### src/rtl/heartbeat_monitor.sv
// heartbeat_monitor
// Watches an asynchronous heartbeat line, measures every half-period and
// declares the source alive or lost. `lost` is the shutdown request and
// stays set until clr_lost is pulsed.
// Optional build macro: HB_MON_GLITCH_FILTER_EN enables a 4-sample stability
// filter between the synchronizer and the edge detector.
module heartbeat_monitor #(
    parameter int CLK_HZ     = 24000000,
    parameter int MIN_HALF   = CLK_HZ / 4,
    parameter int MAX_HALF   = CLK_HZ,
    parameter int LOCK_EDGES = 4,
    localparam int CW        = $clog2(MAX_HALF + 2) + 1
) (
    input  logic          clk,
    input  logic          rst_n,
    input  logic          hb_in,
    input  logic          clr_lost,
    output logic          alive,
    output logic          lost,
    output logic          fault,
    output logic          period_valid,
    output logic [CW-1:0] half_period,
    output logic [1:0]    state
);

    typedef enum logic [1:0] {
        ST_SEARCH  = 2'd0,
        ST_LOCKING = 2'd1,
        ST_ALIVE   = 2'd2,
        ST_LOST    = 2'd3
    } state_t;

    localparam logic [CW-1:0] MIN_C  = CW'(MIN_HALF);
    localparam logic [CW-1:0] MAX_C  = CW'(MAX_HALF);
    localparam logic [3:0]    LOCK_C = 4'(LOCK_EDGES);

    logic          r_sync1;
    logic          r_sync2;
    logic          w_level;
    logic          r_prev;
    logic          r_edge;
    logic [CW-1:0] r_cnt;
    logic [3:0]    r_good_cnt;
    state_t        r_state;
    logic          r_alive;
    logic          r_lost;
    logic          r_fault;
    logic          r_pv;
    logic [CW-1:0] r_half;

    state_t        w_state_nxt;
    logic [3:0]    w_good_nxt;
    logic          w_fault_nxt;
    logic [CW-1:0] w_n;
    logic          w_timeout;
    logic          w_good;
    logic          w_short;

    // Two-flop synchronizer for the asynchronous heartbeat line
    always_ff @(posedge clk or negedge rst_n) begin
        if (!rst_n) begin
            r_sync1 <= 1'b0;
            r_sync2 <= 1'b0;
        end else begin
            r_sync1 <= hb_in;
            r_sync2 <= r_sync1;
        end
    end

`ifdef HB_MON_GLITCH_FILTER_EN
    logic [2:0] r_hist;
    logic       r_filt;
    logic       w_filt;

    // Filtered level moves only when four consecutive synchronized samples agree
    always_comb begin
        if ({r_hist, r_sync2} == 4'b1111) begin
            w_filt = 1'b1;
        end else if ({r_hist, r_sync2} == 4'b0000) begin
            w_filt = 1'b0;
        end else begin
            w_filt = r_filt;
        end
    end

    // Sample history and held filter level
    always_ff @(posedge clk or negedge rst_n) begin
        if (!rst_n) begin
            r_hist <= 3'b000;
            r_filt <= 1'b0;
        end else begin
            r_hist <= {r_hist[1:0], r_sync2};
            r_filt <= w_filt;
        end
    end

    assign w_level = w_filt;
`else
    assign w_level = r_sync2;
`endif

    // Edge detector: registered flag marks the edge cycle (both polarities)
    always_ff @(posedge clk or negedge rst_n) begin
        if (!rst_n) begin
            r_prev <= 1'b0;
            r_edge <= 1'b0;
        end else begin
            r_prev <= w_level;
            r_edge <= w_level ^ r_prev;
        end
    end

    // Half-period counter: clears on each edge cycle, saturates at MAX_HALF
    always_ff @(posedge clk or negedge rst_n) begin
        if (!rst_n) begin
            r_cnt <= {CW{1'b0}};
        end else if (r_edge) begin
            r_cnt <= {CW{1'b0}};
        end else if (r_cnt != MAX_C) begin
            r_cnt <= r_cnt + {{(CW-1){1'b0}}, 1'b1};
        end else begin
            r_cnt <= r_cnt;
        end
    end

    assign w_n       = r_cnt + {{(CW-1){1'b0}}, 1'b1};
    assign w_timeout = (r_cnt == MAX_C);
    assign w_good    = r_edge && !w_timeout && (w_n >= MIN_C);
    assign w_short   = r_edge && (w_n < MIN_C);

    // Next-state, lock counter and fault decision
    always_comb begin
        w_state_nxt = r_state;
        w_good_nxt  = r_good_cnt;
        w_fault_nxt = 1'b0;
        case (r_state)
            ST_SEARCH: begin
                if (r_edge) begin
                    w_state_nxt = ST_LOCKING;
                    w_good_nxt  = 4'd0;
                end else begin
                    w_state_nxt = ST_SEARCH;
                end
            end
            ST_LOCKING: begin
                if (w_timeout) begin
                    w_state_nxt = ST_SEARCH;
                    w_good_nxt  = 4'd0;
                end else if (w_good) begin
                    if ((r_good_cnt + 4'd1) == LOCK_C) begin
                        w_state_nxt = ST_ALIVE;
                        w_good_nxt  = 4'd0;
                    end else begin
                        w_good_nxt = r_good_cnt + 4'd1;
                    end
                end else if (w_short) begin
                    w_good_nxt = 4'd0;
                end else begin
                    w_good_nxt = r_good_cnt;
                end
            end
            ST_ALIVE: begin
                if (w_timeout || w_short) begin
                    w_state_nxt = ST_LOST;
                    w_fault_nxt = 1'b1;
                end else begin
                    w_state_nxt = ST_ALIVE;
                end
            end
            ST_LOST: begin
                if (clr_lost) begin
                    w_state_nxt = ST_SEARCH;
                    w_good_nxt  = 4'd0;
                end else begin
                    w_state_nxt = ST_LOST;
                end
            end
            default: begin
                w_state_nxt = ST_SEARCH;
                w_good_nxt  = 4'd0;
            end
        endcase
    end

    // State, lock counter and registered status outputs
    always_ff @(posedge clk or negedge rst_n) begin
        if (!rst_n) begin
            r_state    <= ST_SEARCH;
            r_good_cnt <= 4'd0;
            r_alive    <= 1'b0;
            r_lost     <= 1'b0;
            r_fault    <= 1'b0;
        end else begin
            r_state    <= w_state_nxt;
            r_good_cnt <= w_good_nxt;
            r_alive    <= (w_state_nxt == ST_ALIVE);
            r_lost     <= (w_state_nxt == ST_LOST);
            r_fault    <= w_fault_nxt;
        end
    end

    // Measurement register: every edge outside SEARCH publishes N
    always_ff @(posedge clk or negedge rst_n) begin
        if (!rst_n) begin
            r_pv   <= 1'b0;
            r_half <= {CW{1'b0}};
        end else if (r_edge && (r_state != ST_SEARCH)) begin
            r_pv   <= 1'b1;
            r_half <= w_n;
        end else begin
            r_pv   <= 1'b0;
            r_half <= r_half;
        end
    end

    assign alive        = r_alive;
    assign lost         = r_lost;
    assign fault        = r_fault;
    assign period_valid = r_pv;
    assign half_period  = r_half;
    assign state        = r_state;

endmodule

### config.mk
export PLATFORM = asap7
export DESIGN_NAME = heartbeat_monitor
export DESIGN_NICKNAME = d
export VERILOG_FILES = /design/src/rtl/heartbeat_monitor.sv
export SDC_FILE = /design/constraint.sdc
export NUM_CORES = 1
export LEC_CHECK = 0
export BUFFER_PORTS_ARGS = -buffer_cell BUFx2_ASAP7_75t_R
export CORE_ASPECT_RATIO = 1.75
export CORE_MARGIN = 0.5
export CORE_UTILIZATION = 59
export CORNER = TC
export DETAILED_ROUTE_END_ITERATION = 10
export HOLD_SLACK_MARGIN = 5.0
export PLACE_DENSITY = 0.88
export REMOVE_ABC_BUFFERS = 1
export SLEW_MARGIN = 5
export SYNTH_ARGS = -nofsm -noshare
export SYNTH_HDL_FRONTEND = slang
export SYNTH_SLANG_ARGS = --single-unit
### constraint.sdc
# times in ps, capacitances in fF
create_clock -name clk -period 460 [get_ports clk]
set_clock_uncertainty 10 [all_clocks]
set_input_delay 92 -clock clk [delete_from_list [all_inputs] [get_ports clk]]
set_output_delay 92 -clock clk [all_outputs]
set_load 10 [all_outputs]
### asap7_excerpts/config.mk
# From asap7/config.mk (excerpt)
# The design's config.mk overrides what is set with ?=.
export DONT_USE_CELLS          = *x1p*_ASAP7* *xp*_ASAP7*
export DONT_USE_CELLS          += SDF* ICG*
export PLACE_DENSITY ?= 0.60
export MIN_ROUTING_LAYER       ?= M2
export MIN_CLK_ROUTING_LAYER   ?= M4
export MAX_ROUTING_LAYER       ?= M7
### asap7_excerpts/tech.lef
# From asap7/lef/asap7_tech_1x_201209.lef (excerpt)
LAYER M1
  TYPE ROUTING ;
  DIRECTION VERTICAL ;
  PITCH 0.036 ;
  WIDTH 0.018 ;
END M1
LAYER M2
  TYPE ROUTING ;
  DIRECTION HORIZONTAL ;
  WIDTH 0.018 ;
  PITCH 0.045 0.036 ;
END M2
LAYER M3
  TYPE ROUTING ;
  DIRECTION VERTICAL ;
  PITCH 0.036 ;
  WIDTH 0.018 ;
END M3
LAYER M4
  TYPE ROUTING ;
  DIRECTION HORIZONTAL ;
  PITCH 0.048 ;
  WIDTH 0.024 ;
END M4
LAYER M5
  TYPE ROUTING ;
  DIRECTION VERTICAL ;
  PITCH 0.048 ;
  WIDTH 0.024 ;
END M5
LAYER M6
  TYPE ROUTING ;
  DIRECTION HORIZONTAL ;
  PITCH 0.064 ;
  WIDTH 0.032 ;
END M6
LAYER M7
  TYPE ROUTING ;
  DIRECTION VERTICAL ;
  PITCH 0.064 ;
  WIDTH 0.032 ;
  TYPE ROUTING ;
  DIRECTION VERTICAL ;
END M7
# From asap7/lef/asap7sc7p5t_28_R_1x_220121a.lef (excerpt)
SITE asap7sc7p5t
  CLASS CORE ;
  SIZE 0.054 BY 0.270 ;
END asap7sc7p5t
### asap7_excerpts/setRC.tcl
# From asap7/setRC.tcl (excerpt)
# kohm/um and fF/um, for estimates until the routed wires are extracted.
set_layer_rc -layer M2 -resistance 4.62311E-02 -capacitance 1.84542E-01
set_layer_rc -layer M3 -resistance 3.63251E-02 -capacitance 1.53955E-01
set_layer_rc -layer M4 -resistance 2.03083E-02 -capacitance 1.89434E-01
set_layer_rc -layer M5 -resistance 1.93005E-02 -capacitance 1.71593E-01
set_layer_rc -layer M6 -resistance 1.18619E-02 -capacitance 1.76146E-01
set_layer_rc -layer M7 -resistance 1.25311E-02 -capacitance 1.47030E-01
set_wire_rc -signal -resistance 3.23151E-02 -capacitance 1.73323E-01
set_wire_rc -clock -resistance 5.13971E-02 -capacitance 1.44549E-01
### asap7_excerpts/cells.lib
/* Excerpt of the cell library that the flow read, with its values unchanged. Cells: for some kinds
   of gate, the type with the most instances after synthesis of run 1. It also covers part of the
   worst setup path after layout of run 1. Delay tables are given for some arcs of that path, cut to
   the rows and columns near its slews and loads. Of an arc's conditions, only those that set its
   delay on the path are kept. All files have the units and conditions of the first. Everything else
   is left out. */
/* asap7/lib/NLDM/asap7sc7p5t_AO_RVT_TT_nldm_211120.lib.gz */
library (asap7sc7p5t_AO_RVT_TT_nldm_211120) {
  delay_model : table_lookup;
  capacitive_load_unit (1,ff);
  leakage_power_unit : "1pW";
  time_unit : "1ps";
  voltage_unit : "1V";
  nom_temperature : 25;
  nom_voltage : 0.7;
  operating_conditions (PVT_0P7V_25C) {
    process : 1;
    temperature : 25;
    voltage : 0.7;
  }
  lu_table_template (delay_template_7x7_x1) {
    variable_1 : input_net_transition;
    variable_2 : total_output_net_capacitance;
  }
  cell (AO221x1_ASAP7_75t_R) {
    area : 0.1458;
    pin (Y) {
      direction : output;
      function : "(A1 * A2) + (B1 * B2) + (C)";
      max_capacitance : 46.08;
      timing () {
        related_pin : "B2";
        timing_sense : positive_unate;
        timing_type : combinational;
        when : "(A1 * !A2 * B1 * !C)";
        cell_rise (delay_template_7x7_x1) {
          index_1 ("10, 20, 40");
          index_2 ("5.76, 11.52");
          values ( \
            "46.0479, 68.9209", \
            "48.2634, 71.1483", \
            "52.3794, 75.2689" \
          );
        }
      }
    }
    pin (A1) {
      direction : input;
      capacitance : 0.47191;
    }
    pin (A2) {
      direction : input;
      capacitance : 0.437606;
    }
    pin (B1) {
      direction : input;
      capacitance : 0.517836;
    }
    pin (B2) {
      direction : input;
      capacitance : 0.484954;
    }
    pin (C) {
      direction : input;
      capacitance : 0.481658;
    }
  }
}
/* asap7/lib/NLDM/asap7sc7p5t_INVBUF_RVT_TT_nldm_220122.lib.gz */
library (asap7sc7p5t_INVBUF_RVT_TT_nldm_211120) {
  cell (INVx1_ASAP7_75t_R) {
    area : 0.04374;
    leakage_power () {
      value : 51.1588;
    }
    pin (Y) {
      direction : output;
      function : "!A";
      max_capacitance : 46.08;
    }
    pin (A) {
      direction : input;
      capacitance : 0.619928;
    }
  }
}
/* asap7/lib/NLDM/asap7sc7p5t_OA_RVT_TT_nldm_211120.lib.gz */
library (asap7sc7p5t_OA_RVT_TT_nldm_211120) {
  lu_table_template (delay_template_7x7_x1) {
    variable_1 : input_net_transition;
    variable_2 : total_output_net_capacitance;
  }
  cell (OA211x2_ASAP7_75t_R) {
    area : 0.11664;
    pin (Y) {
      direction : output;
      function : "(A1 * B * C) + (A2 * B * C)";
      max_capacitance : 92.16;
      timing () {
        related_pin : "B";
        timing_sense : positive_unate;
        timing_type : combinational;
        when : "(A1 * !A2 * C)";
        cell_rise (delay_template_7x7_x1) {
          index_1 ("40, 80");
          index_2 ("1.44, 2.88");
          values ( \
            "35.2752, 39.3389", \
            "41.9264, 46.1961" \
          );
        }
      }
    }
    pin (A1) {
      direction : input;
      capacitance : 0.488092;
    }
    pin (A2) {
      direction : input;
      capacitance : 0.516908;
    }
    pin (B) {
      direction : input;
      capacitance : 0.393812;
    }
    pin (C) {
      direction : input;
      capacitance : 0.404454;
    }
  }
}
/* asap7/lib/NLDM/asap7sc7p5t_SEQ_RVT_TT_nldm_220123.lib */
library (asap7sc7p5t_SEQ_RVT_TT_nldm_220123) {
  lu_table_template (delay_template_7x7) {
    variable_1 : input_net_transition;
    variable_2 : total_output_net_capacitance;
  }
  cell (DFFASRHQNx1_ASAP7_75t_R) {
    area : 0.37908;
    leakage_power () {
      value : 288.555;
    }
    pin (QN) {
      direction : output;
      function : "IQN";
      max_capacitance : 46.08;
      timing () {
        related_pin : "CLK";
        timing_sense : non_unate;
        timing_type : rising_edge;
        cell_fall (delay_template_7x7) {
          index_1 ("10, 20, 40");
          index_2 ("1.44, 2.88, 5.76");
          values ( \
            "59.8579, 68.9454, 82.3745", \
            "63.2169, 72.3062, 85.7377", \
            "68.8819, 77.9739, 91.4094" \
          );
        }
      }
    }
    pin (CLK) {
      direction : input;
      capacitance : 0.462899;
    }
    pin (D) {
      direction : input;
      capacitance : 0.561679;
    }
    pin (RESETN) {
      direction : input;
      capacitance : 0.73979;
    }
    pin (SETN) {
      direction : input;
      capacitance : 1.07945;
    }
    ff (IQN,IQNN) {
      clear : "!SETN";
      clocked_on : "CLK";
      next_state : "!D";
      preset : "!RESETN";
    }
  }
}
/* asap7/lib/NLDM/asap7sc7p5t_SIMPLE_RVT_TT_nldm_211120.lib.gz */
library (asap7sc7p5t_SIMPLE_RVT_TT_nldm_211120) {
  lu_table_template (delay_template_7x7_x1) {
    variable_1 : input_net_transition;
    variable_2 : total_output_net_capacitance;
  }
  cell (AND2x2_ASAP7_75t_R) {
    area : 0.08748;
    leakage_power () {
      value : 149.786;
    }
    pin (Y) {
      direction : output;
      function : "(A * B)";
      max_capacitance : 92.16;
    }
    pin (A) {
      direction : input;
      capacitance : 0.483326;
    }
    pin (B) {
      direction : input;
      capacitance : 0.526322;
    }
  }
  cell (AND5x1_ASAP7_75t_R) {
    area : 0.11664;
    pin (Y) {
      direction : output;
      function : "(A * B * C * D * E)";
      max_capacitance : 368.64;
      timing () {
        related_pin : "B";
        timing_sense : positive_unate;
        timing_type : combinational;
        cell_rise (delay_template_7x7_x1) {
          index_1 ("5, 10, 20");
          index_2 ("5.76, 11.52");
          values ( \
            "57.1974, 80.7269", \
            "58.3083, 81.8358", \
            "60.5569, 84.0896" \
          );
        }
      }
    }
    pin (A) {
      direction : input;
      capacitance : 0.515454;
    }
    pin (B) {
      direction : input;
      capacitance : 0.467662;
    }
    pin (C) {
      direction : input;
      capacitance : 0.466734;
    }
    pin (D) {
      direction : input;
      capacitance : 0.468173;
    }
    pin (E) {
      direction : input;
      capacitance : 0.505024;
    }
  }
  cell (OR3x1_ASAP7_75t_R) {
    area : 0.08748;
    pin (Y) {
      direction : output;
      function : "(A) + (B) + (C)";
      max_capacitance : 46.08;
      timing () {
        related_pin : "B";
        timing_sense : positive_unate;
        timing_type : combinational;
        cell_fall (delay_template_7x7_x1) {
          index_1 ("20, 40");
          index_2 ("0.72, 1.44, 2.88");
          values ( \
            "30.9661, 34.5532, 40.4876", \
            "35.4464, 39.0772, 45.0603" \
          );
        }
      }
    }
    pin (A) {
      direction : input;
      capacitance : 0.591509;
    }
    pin (B) {
      direction : input;
      capacitance : 0.553062;
    }
    pin (C) {
      direction : input;
      capacitance : 0.553348;
    }
  }
  cell (OR5x1_ASAP7_75t_R) {
    area : 0.11664;
    pin (Y) {
      direction : output;
      function : "(A) + (B) + (C) + (D) + (E)";
      max_capacitance : 46.08;
      timing () {
        related_pin : "D";
        timing_sense : positive_unate;
        timing_type : combinational;
        cell_fall (delay_template_7x7_x1) {
          index_1 ("40, 80, 160");
          index_2 ("0.72, 1.44, 2.88");
          values ( \
            "51.3961, 55.9351, 63.1926", \
            "56.8545, 61.5112, 68.937", \
            "64.6444, 69.4907, 77.1637" \
          );
        }
      }
    }
    pin (A) {
      direction : input;
      capacitance : 0.516661;
    }
    pin (B) {
      direction : input;
      capacitance : 0.469667;
    }
    pin (C) {
      direction : input;
      capacitance : 0.468006;
    }
    pin (D) {
      direction : input;
      capacitance : 0.468636;
    }
    pin (E) {
      direction : input;
      capacitance : 0.505944;
    }
  }
  cell (XNOR2x2_ASAP7_75t_R) {
    area : 0.16038;
    pin (Y) {
      direction : output;
      function : "(A * B) + (!A * !B)";
      max_capacitance : 92.16;
      timing () {
        related_pin : "B";
        timing_sense : negative_unate;
        timing_type : combinational;
        when : "!A";
        cell_rise (delay_template_7x7_x1) {
          index_1 ("5, 10, 20, 40");
          index_2 ("1.44, 2.88");
          values ( \
            "28.2009, 31.5034", \
            "29.7374, 33.0178", \
            "32.7222, 36.0274", \
            "37.669, 40.9712" \
          );
        }
      }
    }
    pin (A) {
      direction : input;
      capacitance : 0.972655;
    }
    pin (B) {
      direction : input;
      capacitance : 0.940348;
    }
  }
}
* Cells and area after synthesis of run 1, for the excerpt's cell types
Instances and area:
- DFFASRHQNx1 | count 66, total area 25.019 µm²
- INVx1 | count 49, total area 2.143 µm²
- AND2x2 | count 40, total area 3.499 µm²
- OR3x1 | count 11, total area 0.962 µm²
- XNOR2x2 | count 6, total area 0.962 µm²
- OA211x2 | count 6, total area 0.700 µm²
- OR5x1 | count 5, total area 0.583 µm²
- AO221x1 | count 1, total area 0.146 µm²
- AND5x1 | count 1, total area 0.117 µm²
- types not in the excerpt (21) | count 149, total area 15.222 µm²
- total | count 334, total area 49.353 µm²

* Slew, load and delay along the final worst setup path of run 1
Loads are pin plus wire capacitance. Wire resistance can move a delay away from a plain table lookup.
Launch: kind register to register, launch clock arrival 61.5 ps
Arc by arc:
- DFFASRHQNx1 | arc CLK to QN, transitions rise to fall, input wire delay 0.0 ps, input slew 21.7 ps, fanout 6, output load 5.08 fF, cell delay 82.8 ps, output arrival 144.4 ps
- OR5x1 | arc D to Y, transitions fall to fall, input wire delay 0.4 ps, input slew 54.6 ps, fanout 3, output load 1.85 fF, cell delay 60.0 ps, output arrival 204.8 ps
- OR5x1 | arc E to Y, transitions fall to fall, input wire delay 0.1 ps, input slew 25.4 ps, fanout 4, output load 2.83 fF, cell delay 60.7 ps, output arrival 265.6 ps
- OR3x1 | arc B to Y, transitions fall to fall, input wire delay 0.3 ps, input slew 31.8 ps, fanout 1, output load 0.99 fF, cell delay 34.9 ps, output arrival 300.8 ps
- XNOR2x2 | arc B to Y, transitions fall to rise, input wire delay 0.1 ps, input slew 14.1 ps, fanout 4, output load 2.45 fF, cell delay 33.2 ps, output arrival 334.1 ps
- AND5x1 | arc B to Y, transitions rise to rise, input wire delay 0.2 ps, input slew 17.1 ps, fanout 1, output load 0.71 fF, cell delay 39.3 ps, output arrival 373.5 ps
- AO221x1 | arc B2 to Y, transitions rise to rise, input wire delay 0.1 ps, input slew 16.3 ps, fanout 8, output load 6.64 fF, cell delay 50.3 ps, output arrival 423.9 ps
- OA211x2 | arc B to Y, transitions rise to rise, input wire delay 1.3 ps, input slew 66.0 ps, fanout 1, output load 0.62 fF, cell delay 37.2 ps, output arrival 462.3 ps
- AO21x1 | arc B to Y, transitions rise to rise, input wire delay 0.0 ps, input slew 11.7 ps, fanout 1, output load 0.65 fF, cell delay 15.7 ps, output arrival 478.1 ps
End of the path: arrival 478.1 ps, required time 494.6 ps, slack 16.4 ps

==> results of run 1 <==
[state kept, by name (all words and copies together) (netlist names), 2 cells and up]
signal and count:
r_good_cnt 4, state 2, r_cnt 26, half_period 26
[per-layer routing]
layer  track usage  up-vias
M1               -     1260
M2           0.232     1808
M3           0.275      185
M4          0.0277       38
M5          0.0396        0
M6               0        0
M7               0        -
[worst register-to-register path, delay by kind of cell (launching register included)]
kind            cells  stage delay, ps
compound gates      3             105
flops               1              83
xor+xnor            1              33
simple gates        4             196
[through the flow]
step	total power, mW	setup WS (ps)	area, um2	hold WS, ps
floorplan	0.177	3.13	51.0	36.6
global placement	0.197	28.6	57.6	38.0
detailed placement	0.197	22.4	57.6	40.0
CTS	0.314	19.6	59.4	18.2
global route	0.324	8.96	59.4	14.8
finish	0.313	16.4	59.4	19.7
[cell families after synthesis]
group	after synthesis	share of synthesized area
simple gates	124	0.236
compound gates	65	0.139
other cells	1	0.000886
flops	66	0.507
buf+inv	63	0.0685
xor+xnor	15	0.0490
[layout make-up]
| type | instances | area share |
|---|---|---|
| Sequential cell | 66 | 0.422 |
| Tap cell | 88 | 0.0432 |
| Timing Repair Buffer | 53 | 0.0695 |
| Tie cell | 66 | 0.0486 |
| Inverter | 49 | 0.0361 |
| Clock buffer | 13 | 0.0243 |
| Clock inverter | 3 | 0.00442 |
| Multi-Input combinational cell | 204 | 0.352 |
[final timing paths]
path | start | endpoint | slack [ps] | cells past startpoint
setup reg to reg | r_cnt[10] | r_good_cnt[1] | 16 | 8
max in group asynchronous | rst_n | r_cnt[1] | 273 | 2
setup / recovery | r_cnt[10] | r_good_cnt[1] | 16 | 8
hold reg to reg | r_sync1 | r_sync2 | 41 | 1
min in group asynchronous | rst_n | half_period[0] | 52 | 1
hold / removal | hb_in | r_sync1 | 20 | 1
[cell usage in the layout (no fill, tap or decap), types with 2 or more instances in the layout]
cell type,instances
BUFx3,18
NOR3x1,5
OA21x2,7
OA211x2,6
AND2x2,40
NOR2x1,13
DFFASRHQNx1,66
OR4x1,10
XNOR2x2,6
OR5x1,5
AND4x1,2
NAND2x1,10
BUFx2,37
AOI21x1,5
OR2x2,7
OAI21x1,6
TIEHIx1,66
AND3x1,19
XOR2x2,8
AO21x1,35
AOI211x1,2
OR3x1,11
INVx1,49
BUFx4,9
[power by group]
part           switching (mW)  internal (mW)  leakage (nW)
clock                  0.0599         0.0587          2.06
sequential            0.00492          0.110          9.65
combinational          0.0577         0.0221          34.2
==> impl_metrics.toml, run 1 <==
[drt]
wl_m4_um = 66
wl_per_cell_um = 1.65
finalWirelength_um = 897
drt_first_pass_iters = 3
avgViaCountPerCell = 6.07
drt_iter0_markers = 42
maxUsedRoutingLayer = "M5"
ant_nets = 0
m2_length_um = 275
vias = 3291
dr_wl_m3_um = 529
drc = 0

[clock_network]
clock-sinks = 66
clk_latency_ps = 62
tritoncts = "done"
h-tree-depth = 3
cts_setup_buffers = 0
postCtsHoldBufs = 0
cts_resized = 0
clk_pin_slew_ps = 22
clockRootBuffer = "BUFx4"
cts_buffers = 9
clk_path_buf_depth = 2

[critical_path]
cp_top_family = "simple AND/OR/NAND/NOR gates"
cp_max_fo = 8
critPathCaptureType = "register"
criticalPathCategory = "register to register"
path_buf_inv = 0
crit_top_cell = "OR5x1"
required_ps = 495
cp_slowest_stage_delay_ps = 83
crit_slowest_cell = "DFFASRHQNx1"
cp-start-kind = "register"
crit_chain = "OR5x1, OR5x1, OR3x1, XNOR2x2, AND5x1, AO221x1, OA211x2, AO21x1"
critPathArrivalTime_ps = 478

[global_routing]
track_usage = 0.119
grt_pass1_wl_um = 1470
grt_overflow_total = 0
first_global_vias = 3209
grt_max_degree = 47

[cells_and_area]
nFillCells = 434
diodes = 0
multi_input_area_um2 = 20.9
fin_util = 0.729
area_growth_pct = 20.3
regArea_um2 = 25.0
fin_nets = 453
drive_gt1_frac = 0.319
final_cells = 542

[pwr]
leakage_nw = 45.9
powerDensity_nw_per_um2 = 5280
peakVddDrop_v = 0.00156

[sta]
tns_ps = 0
max_slew_margin = 0.350
clock.fmax_ghz = 2.25
worst_pin_slew_ps = 208
rsz0062_at_grt = "no"
setup_viol = 0
hold_viol = 0
slew_viol_final = 0
period_needed_ps = 444
min_period_over_period = 0.964

[yosys]
syn_inst = 334
yosysTopAreaCell = "DFFASRHQNx1"
yosys-top-cells-count = "DFFASRHQNx1 (66), INVx1 (49), AND2x2 (40), AO21x1 (35), AND3x1 (19)"
synth.area.top_cells = "DFFASRHQNx1 (51%), AND2x2 (7.1%), AO21x1 (6.2%)"
synth_ff_type = "DFFASRHQNx1"
synth_top_area_frac = 0.507
avgSynthCellArea_um2 = 0.148
ys_types = 30
syn_area_um2 = 49.4
synth_seq_cells = 66
ys_seq_area_frac = 0.507
yosysWarnings = 1
yosysMostFrequentCell = "DFFASRHQNx1"
ys_async_sr_fraction = 1.00

[die]
rows = 44
initial_utilization = 0.606
io_pins = 36
die_h_um = 13.1
dieArea_um2 = 104
core_area_um2 = 81.5
die_w_um = 7.91

[worst_hold_path]
hold_path_class = "input port to register"

[placement]
globalplace.congestion = 0.546
portBuffers = 35
detailed_place_hpwl_um = 676
placedCellCount = 526

[outcome]
status = "completed"

[run]
cap_violations = 0
Power figures use the tool's default switching activity.
==> run 2: changes to the inputs <==
--- a/config.mk
+++ b/config.mk
@@ -12,7 +12,7 @@
 export CORNER = TC
 export DETAILED_ROUTE_END_ITERATION = 10
 export HOLD_SLACK_MARGIN = 5.0
-export PLACE_DENSITY = 0.88
+export PLACE_DENSITY = 0.87
 export REMOVE_ABC_BUFFERS = 1
 export SLEW_MARGIN = 5
 export SYNTH_ARGS = -nofsm -noshare
==> impl_metrics.toml, run 2 (synthesized netlist as in run 1, its figures left out) <==
[critical_path]
crit_top_cell = "OR4x1"
required_ps = 506
critPathCaptureType = "register"
cp_slowest_stage_delay_ps = 63
critPathArrivalTime_ps = 490
cp-start-kind = "register"
cp_max_fo = 8
criticalPathCategory = "register to register"
crit_chain = "OR4x1, OR4x1, OR4x1, XNOR2x1, OA211x2, AO221x1, OA211x2, AO21x1"
crit_slowest_cell = "DFFASRHQNx1"

[die]
rows = 44
dieArea_um2 = 104
die_h_um = 13.1
initial_utilization = 0.606
io_pins = 36
core_area_um2 = 81.5
die_w_um = 7.91

[cells_and_area]
regArea_um2 = 25.0
final_cell_mix = "DFFASRHQNx1 (66), TIEHIx1 (66), INVx1 (49), AND2x2 (40), BUFx2 (37)"
final_cells = 542
fin_nets = 454
multi_input_area_um2 = 20.9
nFillCells = 437
drive_gt1_frac = 0.319
area_growth_pct = 20.3
diodes = 0

[placement]
detailed_place_hpwl_um = 650
placedCellCount = 527
portBuffers = 35
globalplace.congestion = 0.565
pre_cts_slack_ps = 19.5

[clock_network]
postCtsHoldBufs = 0
cts_resized = 0
tritoncts = "done"
cts_setup_buffers = 0
cts_buffers = 9
clockRootBuffer = "BUFx4"
clk_pin_slew_ps = 21
h-tree-depth = 3
clock-sinks = 66
clk_path_buf_depth = 2
clk_latency_ps = 62

[sta]
min_period_over_period = 0.966
rsz0062_at_grt = "no"
hold_viol = 0
clock.fmax_ghz = 2.25
worst_pin_slew_ps = 190
worst_slack_ps = 15.7
tns_ps = 0
setup_viol = 0
slew_viol_final = 0
period_needed_ps = 444
max_slew_margin = 0.406

[drt]
wl_per_cell_um = 1.61
drc = 0
ant_nets = 0
drt_iter0_markers = 66
avgViaCountPerCell = 6.23
drt_first_pass_iters = 4
finalWirelength_um = 875
vias = 3379

[outcome]
status = "completed"

[global_routing]
grt_max_degree = 42
first_global_vias = 3182
grt_overflow_total = 0
grt_pass1_wl_um = 1430
track_usage = 0.116

[pwr]
leakage_nw = 46.0
powerDensity_nw_per_um2 = 5170
peakVddDrop_v = 0.00122

[worst_hold_path]
hold_path_class = "input port to register"

[run]
cap_violations = 0
-- run 2: cell count changes in the layout (fill, tap and decap cells not counted) --
| cell | previous run | this run |
|---|---|---|
| INVx4 | 1 | 0 |
| INVx5 | 1 | 0 |
| BUFx8 | 1 | 2 |
| BUFx10 | 1 | 0 |
| BUFx6f | 0 | 1 |
| INVx3 | 1 | 2 |
-- run 2: cell type report --
class | instances | share of cell area
Inverter | 49 | 0.0361
Tap cell | 88 | 0.0432
Tie cell | 66 | 0.0486
Timing Repair Buffer | 54 | 0.0720
Multi-Input combinational cell | 204 | 0.352
Clock buffer | 13 | 0.0238
Clock inverter | 2 | 0.00246
Sequential cell | 66 | 0.422
-- run 2: per-layer routing --
layer / global-route usage / wire length (um) / vias to the layer above
M7: 0 / 0 / -
M6: 0 / 0 / 0
M5: 0.0409 / 29 / 0
M4: 0.0261 / 64 / 41
M3: 0.270 / 512 / 205
M2: 0.222 / 269 / 1872
M1: - / - / 1261
-- run 2: where the power goes --
group,switching (mW),internal [mW]
Clock,0.0566,0.0554
Combinational,0.0569,0.0222
Sequential,0.00551,0.110
-- run 2: metrics by stage --
step	util	power, mW	cell area (um2)	hold slack [ps]
finish	0.729	0.307	59.4	19.9
CTS	0.729	0.307	59.4	18.9
detailed placement	0.709	0.198	57.8	38.3
global placement	0.709	0.197	57.8	37.6
global route	0.729	0.317	59.4	16.1
floorplan	-	0.177	51.0	36.6
-- run 2: worst max-delay path, delay by kind of cell, from the launching register on --
kind	cells	cell delay (ps)
flip-flops	1	63
XOR/XNOR	1	31
AND/OR/NAND/NOR	3	163
AO/OA/AOI/OAI	4	168
-- run 2: worst paths after layout --
| check | from | end | slack (ps) | cells past startpoint |
|---|---|---|---|---|
| worst min register to register | r_sync1 | r_sync2 | 38 | 1 |
| worst max-delay path | r_cnt[3] | r_good_cnt[3] | 16 | 8 |
| worst min-delay path | hb_in | r_sync1 | 20 | 1 |
| max in group asynchronous | rst_n | half_period[16] | 287 | 2 |
| worst max register to register | r_cnt[3] | r_good_cnt[3] | 16 | 8 |
| min in group asynchronous | rst_n | state[1] | 46 | 1 |
==> run 3: changes to the inputs <==
--- a/config.mk
+++ b/config.mk
@@ -5,14 +5,14 @@
 export SDC_FILE = /design/constraint.sdc
 export NUM_CORES = 1
 export LEC_CHECK = 0
+export ABC_AREA = 1
 export BUFFER_PORTS_ARGS = -buffer_cell BUFx2_ASAP7_75t_R
 export CORE_ASPECT_RATIO = 1.75
-export CORE_MARGIN = 0.5
-export CORE_UTILIZATION = 59
+export CORE_UTILIZATION = 60
 export CORNER = TC
 export DETAILED_ROUTE_END_ITERATION = 10
 export HOLD_SLACK_MARGIN = 5.0
-export PLACE_DENSITY = 0.87
+export PLACE_DENSITY = 0.88
 export REMOVE_ABC_BUFFERS = 1
 export SLEW_MARGIN = 5
 export SYNTH_ARGS = -nofsm -noshare
==> impl_metrics.toml, run 3 <==
[sta]
worst_slack_ps = 57.9
clock.fmax_ghz = 2.49
rsz0062_at_grt = "no"
worst_pin_slew_ps = 192
max_slew_margin = 0.400
tns_ps = 0
period_needed_ps = 402
min_period_over_period = 0.874
setup_viol = 0
hold_viol = 0
slew_viol_final = 0

[critical_path]
critPathArrivalTime_ps = 438
reg2reg_from = "r_cnt[0]"
crit_slowest_cell = "DFFASRHQNx1"
cp_slowest_stage_delay_ps = 78
criticalPathCategory = "register to register"
rr_worst_depth = 14
reg2reg_to = "alive"
required_ps = 496
crit_top_cell = "OAI21x1"
cp_max_fo = 7
crit_chain = "NOR2x2, NAND2x2, NOR2x2, NAND2x1, OAI21x1, NAND2x2, OAI21x1, NOR2x1, NAND2x1, NOR2x1, OAI21x1, OAI21x1, NAND3x2, NOR2x2"
cp-start-kind = "register"
ff2ff_setup_slack_ps = 58
critPathCaptureType = "register"

[worst_hold_path]
min_path_cells = 1
whs_endpoint = "r_sync1"
hold_path_class = "input port to register"
min_from = "hb_in"

[cells_and_area]
diodes = 0
drive_gt1_frac = 0.239
final_cell_mix = "NOR2x1 (82), DFFASRHQNx1 (66), TIEHIx1 (66), INVx1 (63), BUFx2 (35)"
fin_nets = 501
area_growth_pct = 17.8
final_common_cell = "NOR2x1"

[outcome]
status = "completed"

[pwr]
leakage_nw = 45.2
powerDensity_nw_per_um2 = 4190
peakVddDrop_v = 0.00124
p_total_mw = 0.268

[yosys]
avgSynthCellArea_um2 = 0.140
ys_seq_area_frac = 0.460
synth.area.top_cells = "DFFASRHQNx1 (46%), NOR2x1 (13%), AO21x1 (5.3%)"
yosysWarnings = 1
synth_seq_cells = 66
yosys-top-cells-count = "NOR2x1 (82), DFFASRHQNx1 (66), INVx1 (63), AO21x1 (33), NAND2x1 (24)"
synth_top_area_frac = 0.460
synth_ff_type = "DFFASRHQNx1"
syn_inst = 389
ys_async_sr_fraction = 1.00
yosysTopAreaCell = "DFFASRHQNx1"
ys_types = 30
yosysMostFrequentCell = "NOR2x1"
syn_area_um2 = 54.3

[drt]
drt_iter0_markers = 43
maxUsedRoutingLayer = "M5"
m2_length_um = 289
drt_first_pass_iters = 2
vias = 3437
finalWirelength_um = 930
drc = 0
ant_nets = 0
dr_wl_m3_um = 541
wl_m4_um = 66
avgViaCountPerCell = 5.79
wl_per_cell_um = 1.57

[clock_network]
clk_latency_ps = 64
postCtsHoldBufs = 0
cts_buffers = 9
clock-sinks = 66
clk_pin_slew_ps = 24
clockRootBuffer = "BUFx4"
clk_path_buf_depth = 2
cts_setup_buffers = 0
h-tree-depth = 3
tritoncts = "done"
cts_resized = 0

[die]
rows = 46
dieArea_um2 = 134
die_h_um = 14.6
io_pins = 36
initial_utilization = 0.614
core_area_um2 = 88.5
die_w_um = 9.19

[global_routing]
first_global_vias = 3363
track_usage = 0.0919
grt_overflow_total = 0
grt_max_degree = 44
grt_pass1_wl_um = 1550

[run]
cap_violations = 0

[placement]
portBuffers = 35
detailed_place_hpwl_um = 726
globalplace.congestion = 0.566
pre_cts_slack_ps = 59.7
run 3: worst max path at each step:
stage                 endpoint  slack (ps)  depth (start not counted)  startpoint
2_1_floorplan  half_period[10]          62                          4      r_edge
3_3_place_gp             alive          65                         14    r_cnt[0]
3_5_place_dp             alive          60                         14    r_cnt[0]
4_1_cts                  alive          56                         14    r_cnt[0]
5_1_grt                  alive          37                         14    r_cnt[0]
6_report                 alive          58                         14    r_cnt[0]
run 3: cell families (layout without fill, tap and decap cells):
kind of cell,Yosys count,count (layout),synth area share
DFF,66,66,0.460
other,1,66,0.000805
buffers and inverters,73,121,0.0639
xor gates and xnor gates,16,16,0.0472
AOI/OAI and AO/OA,63,63,0.117
and+or+nand+nor,170,170,0.311
run 3: cell type report:
type / instances / area [um2]
clock buffers: 11 / 1.30
clock inverters: 5 / 0.437
fillers: 485 / 24.5
inverters: 65 / 2.89
multi-input cells: 249 / 25.8
flip-flops and latches: 66 / 25.0
well taps: 92 / 2.68
tie cells: 66 / 2.89
repair buffers: 40 / 2.99
run 3: routing by layer:
layer / up-vias / track usage
M5: 0 / 0.0343
M1: 1347 / -
M7: - / 0
M3: 152 / 0.215
M4: 31 / 0.0279
M6: 0 / 0
M2: 1907 / 0.168
run 3: power breakdown:
group	internal [mW]	switching, mW
clock	0.0567	0.0659
combinational	0.00901	0.0303
sequential	0.103	0.00289
total	0.169	0.0991
run 3: critical path, delay by kind of cell, from the launching register on:
| family | cells | cell delay [ps] |
|---|---|---|
| AOI/OAI and AO/OA | 4 | 85 |
| DFF | 1 | 78 |
| and+or+nand+nor | 10 | 208 |
run 3: through the flow:
stage	hold slack, ps	cell area [um2]	cells	utilization
2_1_floorplan	36.6	56.6	446	-
4_1_cts	15.7	64.0	594	0.723
3_5_place_dp	39.2	62.3	578	0.703
3_3_place_gp	37.3	62.3	578	0.703
5_1_grt	12.7	64.0	594	0.723
6_report	16.6	64.0	594	0.723
